**src/rtl/aibcr3_dcc_cal_ctrl_if.sv**
```systemverilog
// aibcr3_dcc_cal_ctrl_if: detector input and gray-code/status outputs of the DCC calibration controller
interface aibcr3_dcc_cal_ctrl_if;
    logic       cal_en;
    logic       pd_up;
    logic [6:0] grey;
    logic [6:0] code;
    logic       busy;
    logic       cal_done;
    logic       sat;
    modport master (output cal_en, pd_up, input grey, code, busy, cal_done, sat);
    modport slave (input cal_en, pd_up, output grey, code, busy, cal_done, sat);
endinterface

```
**src/rtl/aibcr3_dcc_cal_ctrl.sv**
```systemverilog
// aibcr3_dcc_cal_ctrl: bang-bang DCC calibration loop driving a 7-bit gray delay code
module aibcr3_dcc_cal_ctrl #(
    parameter int SETTLE_CYC = 15,
    parameter int AVG_LEN    = 8,
    parameter int LOCK_REV   = 4,
    parameter int INIT_CODE  = 64
) (
    input logic                  CLKIN,
    input logic                  RST,
    aibcr3_dcc_cal_ctrl_if.slave bus
);
    typedef enum logic [2:0] {IDLE, SETTLE, SAMPLE, UPDATE, LOCKED} state_t;
    localparam logic [6:0]  INIT     = 7'(INIT_CODE);
    localparam logic [6:0]  HALF     = 7'(AVG_LEN / 2);
    localparam logic [15:0] SET_LAST = 16'(SETTLE_CYC - 1);
    localparam logic [15:0] AVG_LAST = 16'(AVG_LEN - 1);
    localparam logic [3:0]  LOCK     = 4'(LOCK_REV);
    state_t      state, state_n;
    logic [15:0] cnt, cnt_n;
    logic [6:0]  up_cnt, up_n, code, code_n, grey;
    logic [3:0]  rev_cnt, rev_n, rev_inc_val;
    logic        dir_valid, dv_n, last_dir, ld_n, sat, sat_n;
    logic        step_up, step_dn, blocked, rev_inc;
    always_comb begin
        step_up     = up_cnt > HALF;
        step_dn     = up_cnt < HALF;
        blocked     = (step_up && code == 7'd127) || (step_dn && code == 7'd0);
        // tie, saturation stall, or genuine direction change all count toward lock
        rev_inc     = !(step_up || step_dn) || blocked || (dir_valid && last_dir != step_up);
        rev_inc_val = (rev_inc && rev_cnt != 4'hf) ? rev_cnt + 4'd1 : rev_cnt;
        state_n = state;
        cnt_n   = cnt;
        up_n    = up_cnt;
        rev_n   = rev_cnt;
        dv_n    = dir_valid;
        ld_n    = last_dir;
        code_n  = code;
        sat_n   = sat;
        case (state)
            IDLE: if (bus.cal_en) begin
                state_n = SETTLE;
                cnt_n   = '0;
                up_n    = '0;
                rev_n   = '0;
                dv_n    = 1'b0;
                sat_n   = 1'b0;
            end
            SETTLE: begin
                state_n = cnt == SET_LAST ? SAMPLE : SETTLE;
                cnt_n   = cnt == SET_LAST ? '0 : cnt + 16'd1;
            end
            SAMPLE: begin
                up_n    = up_cnt + 7'(bus.pd_up);
                state_n = cnt == AVG_LAST ? UPDATE : SAMPLE;
                cnt_n   = cnt == AVG_LAST ? '0 : cnt + 16'd1;
            end
            UPDATE: begin
                rev_n = rev_inc_val;
                if (blocked) sat_n = 1'b1;
                else if (step_up || step_dn) begin
                    code_n = step_up ? code + 7'd1 : code - 7'd1;
                    ld_n   = step_up;
                    dv_n   = 1'b1;
                end
                state_n = rev_inc_val == LOCK ? LOCKED : SETTLE;
                up_n    = '0;
                cnt_n   = '0;
            end
            default: ;
        endcase
        // dropping enable overrides everything: hold code, discard the partial vote
        if (!bus.cal_en && state != IDLE) begin
            state_n = IDLE;
            cnt_n   = '0;
            up_n    = '0;
            code_n  = code;
            sat_n   = sat;
            rev_n   = rev_cnt;
            dv_n    = dir_valid;
            ld_n    = last_dir;
        end
    end
    always_ff @(posedge CLKIN) begin
        if (RST) begin
            state     <= IDLE;
            cnt       <= '0;
            up_cnt    <= '0;
            rev_cnt   <= '0;
            dir_valid <= 1'b0;
            last_dir  <= 1'b0;
            code      <= INIT;
            grey      <= INIT ^ (INIT >> 1);
            sat       <= 1'b0;
        end else begin
            state     <= state_n;
            cnt       <= cnt_n;
            up_cnt    <= up_n;
            rev_cnt   <= rev_n;
            dir_valid <= dv_n;
            last_dir  <= ld_n;
            code      <= code_n;
            grey      <= code_n ^ (code_n >> 1);
            sat       <= sat_n;
        end
    end
    assign bus.code     = code;
    assign bus.grey     = grey;
    assign bus.sat      = sat;
    assign bus.busy     = state == SETTLE || state == SAMPLE || state == UPDATE;
    assign bus.cal_done = state == LOCKED;
endmodule

```
**src/flat_wrapper.sv**
```systemverilog
// flat-port wrapper written by rule: the top's interface ports become plain ports
module aibcr3_dcc_cal_ctrl_flat 
#(
    parameter int SETTLE_CYC = 15,
    parameter int AVG_LEN    = 8,
    parameter int LOCK_REV   = 4,
    parameter int INIT_CODE  = 64
)
  (CLKIN, RST, bus_cal_en, bus_pd_up, bus_grey, bus_code, bus_busy, bus_cal_done, bus_sat);
  aibcr3_dcc_cal_ctrl_if bus_i ();
  input logic CLKIN;
  input logic RST;
  input wire logic [$bits(bus_i.cal_en)-1:0] bus_cal_en;
  input wire logic [$bits(bus_i.pd_up)-1:0] bus_pd_up;
  output wire logic [$bits(bus_i.grey)-1:0] bus_grey;
  output wire logic [$bits(bus_i.code)-1:0] bus_code;
  output wire logic [$bits(bus_i.busy)-1:0] bus_busy;
  output wire logic [$bits(bus_i.cal_done)-1:0] bus_cal_done;
  output wire logic [$bits(bus_i.sat)-1:0] bus_sat;
  assign bus_i.cal_en = bus_cal_en;
  assign bus_i.pd_up = bus_pd_up;
  assign bus_grey = bus_i.grey;
  assign bus_code = bus_i.code;
  assign bus_busy = bus_i.busy;
  assign bus_cal_done = bus_i.cal_done;
  assign bus_sat = bus_i.sat;
  aibcr3_dcc_cal_ctrl #(.SETTLE_CYC(SETTLE_CYC), .AVG_LEN(AVG_LEN), .LOCK_REV(LOCK_REV), .INIT_CODE(INIT_CODE)) u_core (.CLKIN(CLKIN), .RST(RST), .bus(bus_i));
endmodule
```
**config.mk**
```make
export PLATFORM = ihp-sg13g2
export DESIGN_NAME = aibcr3_dcc_cal_ctrl_flat
export DESIGN_NICKNAME = d
export VERILOG_FILES = /design/src/rtl/aibcr3_dcc_cal_ctrl_if.sv /design/src/rtl/aibcr3_dcc_cal_ctrl.sv /design/src/flat_wrapper.sv
export SDC_FILE = /design/constraint.sdc
export NUM_CORES = 1
export LEC_CHECK = 0
export BUFFER_PORTS_ARGS = -buffer_cell sg13g2_buf_2
export CAP_MARGIN = 0
export CORE_MARGIN = 20
export CORE_UTILIZATION = 43
export CTS_BUF_LIST = sg13g2_buf_8
export DETAILED_ROUTE_END_ITERATION = 10
export PLACE_DENSITY = 0.59
export SLEW_MARGIN = 20
export SYNTH_ARGS = -nofsm -noshare
export SYNTH_HDL_FRONTEND = slang
export SYNTH_SLANG_ARGS = --single-unit
```
**constraint.sdc**
```tcl
create_clock -name CLKIN -period 2 [get_ports CLKIN]
set_input_delay 0.2 -clock CLKIN [delete_from_list [all_inputs] [get_ports CLKIN]]
set_output_delay 0.2 -clock CLKIN [all_outputs]
set_load 0.05 [all_outputs]
```
==> out/summary.txt, run 1 <==
Max-fanout violation count = 0
#FFs+latches synth = 46
First-pass GRT wire length = 13.1 mm
Skew final = 0.00463 ns
Worst Hold Class = input pin to flop
Max-slew violations = 0
Average size of a mapped cell = 15.7 sq um
Initial antenna violation count = 0
Total track usage = 0.0525
Unrepaired setup endpoints after global routing = false
Die X = 146 um
Rel. slew slack = 0.836
Die area = 21400 sq um
CTS Hold Bufs = 0
Wire per inst = 20.5 um
Fin cells = 390
Pre-antenna DRT Iters = 4
Placed cells = 379
Routed Antenna Nets = 0
Setup bufs post-CTS = 0
Clock Tree Buf Depth = 2
Total Negative Setup Slacks = 0 ns
Pre-CTS setup slack = 0.334 ns
Post-synth cell types = 31
Finished Core Util = 0.516
Register Area = 2250 sq um
DRT iter0 DRCs = 127
NumNets Final = 394
Post-synthesis sequential area ratio = 0.463
Fin. Hold Viols = 0
Leakage = 0.345 uW
Clock root buffer = buf_8
Worst VDD drop = 0.00305 V
GR Util Metal3 = 0.0873
Post_cts resized = 0
Row cnt = 27
Clk Latency, worst-skew pair = 0.17 ns
Die H = 146 um
Slack of the critical path = 0.302 ns
GPL Wtd Cong = 0.489
Total CTS buffers = 9
R2r setup slk = 0.30 ns
Largest net degree at the start of global routing = 9
Least-Margin Pin Slew = 0.412 ns
Area growth syn-to-layout = 14.9%
Overflow after GRT = 0
Maxcap violations = 0
Syn. warnings = 1
Io pins = 21
Core region area = 10800 sq um
Grt Metal2 use = 0.128
Most frequent cells in the layout = nor2_1 (46), dfrbpq_1 (46), tiehi (46), nand2_1 (27), buf_2 (21)
Pwr Total = 1910 uW
Fin crit share = 0.849
# DRC = 0
Initial core utilization = 0.449
CTS Sinks = 46
Crit start category = flop
Mapped cell area = 4860 sq um
Outcome = completed
Arrival time worst endpoint = 1.72 ns
Min Tclk post-route = 1.70 ns
Fillers = 651
GR Layer Usage Metal4 = 0
Tap Cells = 0
DRT Wirelength = 7.99 mm
Multi-input logic area = 2400 sq um
CTS tree = built
Worst setup EP type = flop
Vias = 2219
Gr busiest metal = Metal2
Final setup violation count = 0
H-tree levels = 3
Vias in the first global route = 2248
Clk slew on worst S/H paths = 0.03 ns
PwrDens = 343 nW/um^2
WP data required = 2.03 ns
Gate Count Post-Synth = 310
Kind of critical path = flop to flop
Post-detail-place hpwl = 6.08 mm
Ratio of cells with drive above 1 in the final layout = 0.0923
Buffers on Ports = 20
Ant diodes = 0
Critical-path maximum fanout = 8
Max Fclk = 589 MHz
Vias per cell = 5.69
metal layers:
layer   wire, um  vias to the layer above
Metal1         -                     1225
Metal2      4210                      962
Metal3      3610                       32
Metal4       169                        0
Metal5         0                        -
report_power, final:
group	internal, uW	total, uW	switching (uW)
sequential	1250	1260	3.72
combinational	26.1	90.6	64.5
clock	334	567	233
layout make-up:
type,instances,area share
Inverter,17,0.0166
Timing Repair Buffer,34,0.0510
Clock buffer,9,0.0380
Multi-Input combinational cell,236,0.429
Tie cell,46,0.0598
Clock inverter,2,0.00195
Sequential cell,46,0.404
flip-flops by register name (all words and copies together), names as in the netlist:
register / cells
u_core.bus.sat: 1
u_core.up_cnt: 7
u_core.state: 3
u_core.dir_valid: 1
u_core.rev_cnt: 4
u_core.bus.code: 6
u_core.bus.grey: 7
u_core.last_dir: 1
u_core.cnt: 16
worst paths after layout:
path                                                    start                        endpoint  cells after the start
worst max register to register  u_core.up_cnt[3]$_SDFFE_PP0P_  u_core.rev_cnt[0]$_SDFFE_PP0P_                      7
worst min register to register    u_core.bus.sat$_SDFFE_PP0P_     u_core.bus.sat$_SDFFE_PP0P_                      2
worst max-delay path            u_core.up_cnt[3]$_SDFFE_PP0P_  u_core.rev_cnt[0]$_SDFFE_PP0P_                      7
worst min-delay path                                      RST    u_core.last_dir$_SDFFE_PP0P_                      2
synthesized netlist by cell type:
cell type | instances | area (sq um)
a21o_1 | 10 | 127
a21oi_1 | 15 | 136
a221oi_1 | 7 | 102
a22oi_1 | 2 | 21.7
and2_1 | 12 | 109
and3_1 | 7 | 88.9
and4_1 | 4 | 58.1
buf_1 | 7 | 50.8
buf_4 | 1 | 14.5
buf_8 | 2 | 47.2
dfrbpq_1 | 46 | 2250
inv_1 | 17 | 92.5
mux2_2 | 1 | 20.0
nand2_1 | 27 | 196
nand2_2 | 1 | 10.9
nand2b_1 | 5 | 45.4
nand3_1 | 14 | 127
nand4_1 | 9 | 98.0
nor2_1 | 46 | 334
nor2b_1 | 2 | 18.1
nor2b_2 | 1 | 12.7
nor3_1 | 9 | 81.6
nor4_1 | 11 | 120
nor4_2 | 3 | 65.3
o21ai_1 | 17 | 154
or2_1 | 1 | 9.07
or3_1 | 1 | 12.7
or4_1 | 2 | 29.0
tiehi | 1 | 7.26
xnor2_1 | 12 | 174
xor2_1 | 17 | 247
kinds of logic after synthesis:
| family | Yosys count | share of synthesized area |
|---|---|---|
| muxes | 1 | 0.00410 |
| DFF | 46 | 0.463 |
| AOI/OAI and AO/OA | 51 | 0.111 |
| and+or+nand+nor | 155 | 0.291 |
| other | 1 | 0.00149 |
| buffers and inverters | 27 | 0.0422 |
| xor gates and xnor gates | 29 | 0.0866 |
critical path, stage by stage (launching register included):
cell,delay [ns]
dfrbpq_1,0.21
nor4_2,0.25
buf_1,0.20
nand2_1,0.13
a221oi_1,0.27
o21ai_1,0.21
and2_1,0.15
a221oi_1,0.13
metrics by stage:
stage | hold slack [ns] | area, sq um
2_1_floorplan | 0.262 | 5190
3_3_place_gp | 0.279 | 5360
3_5_place_dp | 0.280 | 5360
4_1_cts | 0.209 | 5580
5_1_grt | 0.215 | 5580
6_report | 0.215 | 5580
(Power assumes the default switching activity.)
==> run 2: changes to the inputs <==
- clock period: 2 -> 1.8 ns (I/O delays scaled with it)
==> run 2 against run 1 <==
Wire length decreased by 0.35%. Global-route usage rose by 0.11 points. Clock power grew 10%. Worst setup slack worse by 0.15 ns. Sequential power grew 11%. Register-to-register slack lost 0.15 ns. Non-clock buffer count is 3 higher. Total power increased by 11%. Combinational power is 9.4% higher. Worst hold slack got worse by 0.016 ns.
==> out/summary.txt, run 2 (same netlist as run 1, synthesis figures left out) <==
Worst Hold Class = input pin to flop
Vias per cell = 5.66
R2r setup slk = 0.15 ns
PwrDens = 378 nW/um^2
Total CTS buffers = 9
Min-Delay Endpoint = u_core.last_dir$_SDFFE_PP0P_
Hold Crit Depth = 2
Die area = 21400 sq um
Buffers on Ports = 20
Final setup violation count = 0
Biggest register = u_core.cnt
Die X = 146 um
Rel. slew slack = 0.862
Max-slew violations = 0
Switching fraction of total power = 0.155
Tap Cells = 0
Post-detail-place hpwl = 6.14 mm
Worst setup EP type = flop
Fin crit share = 0.916
CTS tree = built
Wire per inst = 20.3 um
Row cnt = 27
Worst r2r src = u_core.up_cnt[3]$_SDFFE_PP0P_
Fin. Hold Viols = 0
Min Tclk post-route = 1.65 ns
Arrival time worst endpoint = 1.68 ns
CP delay by family, top = simple AND/OR/NAND/NOR gates
Max-fanout violation count = 0
R2R Path End = u_core.rev_cnt[2]$_SDFFE_PP0P_
DRT iter0 DRCs = 89
Maxcap violations = 0
Pwr Total = 2120 uW
CTS Sinks = 46
Reg power frac = 0.659
Critical-path cell list = nor4_2 -> and4_1 -> a221oi_1 -> o21ai_1 -> nand4_1 -> a221oi_1
# DRC = 0
GPL Wtd Cong = 0.487
Pint = 1790 uW
Hold path start = RST
Vias in the first global route = 2292
Unrepaired setup endpoints after global routing = false
Largest register FFs = 16
Overflow after GRT = 0
Critical-path maximum fanout = 7
Leakage = 0.344 uW
Largest net degree at the start of global routing = 9
Initial core utilization = 0.449
Combinational power share = 0.047
Post_cts resized = 0
Core region area = 10800 sq um
R2R depth = 6
Vias = 2224
Initial antenna violation count = 0
Clk Latency, worst-skew pair = 0.17 ns
Area growth syn-to-layout = 15.3%
Pre-antenna DRT Iters = 4
Fillers = 652
Ant diodes = 0
Max Fclk = 607 MHz
Routed Antenna Nets = 0
First-pass GRT wire length = 13.3 mm
Crit path top cell by count = a221oi_1
CTS Hold Bufs = 0
Biggest regs = u_core.cnt x16, u_core.bus.grey x7, u_core.up_cnt x7
Crit path buf inv count = 0
Setup bufs post-CTS = 0
DRT Wirelength = 7.96 mm
WP data required = 1.83 ns
Total Negative Setup Slacks = 0 ns
Skew final = 0.00370 ns
Clk slew on worst S/H paths = 0.03 ns
Most frequent cells in the layout = nor2_1 (46), dfrbpq_1 (46), tiehi (46), nand2_1 (27), buf_2 (20)
Clk pwr share = 0.295
Slowest stage delay, CP = 0.29 ns
Least-Margin Pin Slew = 0.345 ns
Critical path's slowest cell = nor4_2
NumNets Final = 397
Clock Tree Buf Depth = 2
Outcome = completed
Clock root buffer = buf_8
Ratio of cells with drive above 1 in the final layout = 0.0891
Crit start category = flop
Die H = 146 um
Worst VDD drop = 0.00346 V
H-tree levels = 3
Io pins = 21
Kind of critical path = flop to flop
Net Switching = 329 uW
Total track usage = 0.0536
[run 2: cell types whose count changed in the layout (fill, tap and decap cells not counted), sizes merged]
cell,before,now
buf,43,46
[run 2: how the worst max path moves through the flow]
| stage | startpoint | endpoint | slack [ns] | cells after the start |
|---|---|---|---|---|
| CTS | u_core.up_cnt[3]$_SDFFE_PP0P_ | u_core.rev_cnt[2]$_SDFFE_PP0P_ | 0.18 | 7 |
| global route | u_core.up_cnt[3]$_SDFFE_PP0P_ | u_core.rev_cnt[2]$_SDFFE_PP0P_ | 0.02 | 7 |
| detailed placement | u_core.up_cnt[3]$_SDFFE_PP0P_ | u_core.rev_cnt[2]$_SDFFE_PP0P_ | 0.20 | 6 |
| finish | u_core.up_cnt[3]$_SDFFE_PP0P_ | u_core.rev_cnt[2]$_SDFFE_PP0P_ | 0.15 | 6 |
| floorplan | u_core.bus.code[0]$_SDFF_PP0_ | u_core.bus.grey[1]$_SDFF_PP0_ | 0.28 | 7 |
| global placement | u_core.up_cnt[3]$_SDFFE_PP0P_ | u_core.rev_cnt[2]$_SDFFE_PP0P_ | 0.25 | 6 |
[run 2: cell type report]
type | instances | area [sq um] | share of cell area
clock buffer | 9 | 212 | 0.0379
clock inverter | 2 | 10.9 | 0.00194
inverter | 17 | 92.5 | 0.0165
multi-input combinational | 236 | 2400 | 0.428
sequential | 46 | 2250 | 0.402
tie | 46 | 334 | 0.0596
timing repair buffer | 37 | 305 | 0.0544
[run 2: power groups by stage]
stage | logic [uW] | clock network (uW) | registers [uW]
2_1_floorplan | 69.1 | 0 | 1410
4_1_cts | 99.2 | 648 | 1400
3_5_place_dp | 98.7 | 0 | 1410
3_3_place_gp | 98.5 | 0 | 1410
5_1_grt | 112 | 683 | 1400
6_report | 99.1 | 625 | 1400
[run 2: layer usage]
layer / global-route usage / share of wire / wire, um / vias to the layer above
Metal2: 0.129 / 0.52 / 4160 / 969
Metal1: - / - / - / 1232
Metal4: 0 / 0.011 / 90 / 0
Metal5: 0 / 0 / 0 / -
Metal3: 0.0901 / 0.47 / 3710 / 23
[run 2: metrics by stage]
step,cells,util,hold WS [ns],setup WS [ns],area [sq um]
after global placement,382,0.497,0.280,0.254,5380
final,393,0.518,0.199,0.151,5600
after CTS,393,0.518,0.193,0.177,5600
after detailed placement,382,0.497,0.275,0.199,5380
after global routing,393,0.518,0.197,0.0173,5600
after floorplan,355,-,0.262,0.283,5190
==> run 3: changes to the inputs <==
- clock period: 1.8 -> 2.1 ns (I/O delays scaled with it)
==> run 3 against run 2 <==
Non-clock buffer count is 4 lower. Via count is 1.6% higher. Clock power is 13% lower. Cell area is 0.52% lower. Core utilization is 0.27 points lower. Sequential cell count stayed put. Clock skew hardly changed. Largest power group unchanged.
==> out/summary.txt, run 3 (same netlist as run 1, synthesis figures left out) <==
Initial antenna violation count = 0
Vias = 2259
Overflow after GRT = 0
Setup bufs post-CTS = 0
Kind of critical path = flop to flop
Biggest register = u_core.cnt
Ratio of cells with drive above 1 in the final layout = 0.0900
Dpl cell area = 5350 sq um
Skew final = 0.00402 ns
Max-slew violations = 0
Fin. Hold Viols = 0
WP data required = 2.15 ns
Wire per inst = 20.4 um
Buffers on Ports = 20
Total CTS buffers = 9
# DRC = 0
Hold Crit Depth = 2
Routed Antenna Nets = 0
Vias per cell = 5.81
Fin crit share = 0.802
Total track usage = 0.0532
Critical-path maximum fanout = 6
Most frequent cells in the layout = nor2_1 (46), dfrbpq_1 (46), tiehi (46), nand2_1 (27), buf_2 (20)
Post_cts resized = 0
Core region area = 10800 sq um
Ant diodes = 0
H-tree levels = 3
Unrepaired setup endpoints after global routing = false
Largest register FFs = 16
First-pass GRT wire length = 13.1 mm
Tap Cells = 0
Arrival time worst endpoint = 1.74 ns
Die H = 146 um
Leakage = 0.345 uW
Worst Hold Class = input pin to flop
Post-route cell area = 5580 sq um
R2R Path End = u_core.bus.grey[1]$_SDFF_PP0_
R2r setup slk = 0.41 ns
CTS Sinks = 46
Final setup violation count = 0
Vias in the first global route = 2247
Total Negative Setup Slacks = 0 ns
PwrDens = 327 nW/um^2
Worst r2r src = u_core.up_cnt[3]$_SDFFE_PP0P_
Io pins = 21
Fillers = 652
Biggest regs = u_core.cnt x16, u_core.bus.grey x7, u_core.up_cnt x7
DRT Wirelength = 7.92 mm
Crit start category = flop
Least-Margin Pin Slew = 0.381 ns
Worst VDD drop = 0.00326 V
Outcome = completed
Hold path start = RST
Clock root buffer = buf_8
Maxcap violations = 0
NumNets Final = 393
GPL Wtd Cong = 0.491
Min Tclk post-route = 1.69 ns
Clk slew on worst S/H paths = 0.03 ns
Area growth syn-to-layout = 14.7%
DRT iter0 DRCs = 107
Worst setup EP type = flop
Die area = 21400 sq um
Clock Tree Buf Depth = 2
Post-detail-place hpwl = 6.03 mm
CTS Hold Bufs = 0
Pre-antenna DRT Iters = 4
Rel. slew slack = 0.848
Largest net degree at the start of global routing = 9
Initial core utilization = 0.449
Min-Delay Endpoint = u_core.last_dir$_SDFFE_PP0P_
Die X = 146 um
R2R depth = 8
Max-fanout violation count = 0
Row cnt = 27
Max Fclk = 593 MHz
CTS tree = built
Clk Latency, worst-skew pair = 0.17 ns
## run 3: per-stage QoR
stage,hold WS [ns],utilization,power (uW),setup WS (ns),cells
6_report,0.226,0.515,1830,0.415,389
5_1_grt,0.230,0.515,1880,0.266,389
4_1_cts,0.224,0.515,1840,0.410,389
3_5_place_dp,0.274,0.494,1290,0.423,378
3_3_place_gp,0.274,0.494,1290,0.454,378
2_1_floorplan,0.262,-,1270,0.583,355
## run 3: critical path, stage by stage, from the launching register on
cell,delay [ns]
dfrbpq_1,0.21
nor4_2,0.25
buf_1,0.18
buf_1,0.14
a21o_1,0.14
a221oi_1,0.07
nor4_1,0.34
xor2_1,0.19
nor2_1,0.05
## run 3: power by group
| group | total, uW | switching, uW | internal [uW] |
|---|---|---|---|
| Sequential | 1200 | 4.01 | 1190 |
| Combinational | 85.0 | 60.5 | 24.5 |
| Clock | 544 | 226 | 318 |
## run 3: cell type report
class | instances | area, sq um | area share
timing repair buffer | 33 | 276 | 0.0495
inverter | 17 | 92.5 | 0.0166
clock buffer | 9 | 212 | 0.0381
clock inverter | 2 | 10.9 | 0.00195
multi-input combinational | 236 | 2400 | 0.430
sequential | 46 | 2250 | 0.404
tie | 46 | 334 | 0.0599
## run 3: how the worst max path moves through the flow
| stage | endpoint | cells after the start | startpoint |
|---|---|---|---|
| 2_1_floorplan | u_core.bus.grey[1]$_SDFF_PP0_ | 7 | u_core.bus.code[0]$_SDFF_PP0_ |
| 3_3_place_gp | u_core.rev_cnt[2]$_SDFFE_PP0P_ | 7 | u_core.up_cnt[3]$_SDFFE_PP0P_ |
| 3_5_place_dp | u_core.bus.grey[1]$_SDFF_PP0_ | 8 | u_core.up_cnt[3]$_SDFFE_PP0P_ |
| 4_1_cts | u_core.rev_cnt[2]$_SDFFE_PP0P_ | 7 | u_core.up_cnt[3]$_SDFFE_PP0P_ |
| 5_1_grt | u_core.rev_cnt[2]$_SDFFE_PP0P_ | 7 | u_core.up_cnt[3]$_SDFFE_PP0P_ |
| 6_report | u_core.bus.grey[1]$_SDFF_PP0_ | 8 | u_core.up_cnt[3]$_SDFFE_PP0P_ |
## run 3: metal layers
layer | up-vias | global-route usage | wire, um
Metal3 | 38 | 0.0866 | 3540
Metal2 | 990 | 0.132 | 4230
Metal5 | - | 0 | 0
Metal4 | 0 | 0 | 155
Metal1 | 1231 | - | -
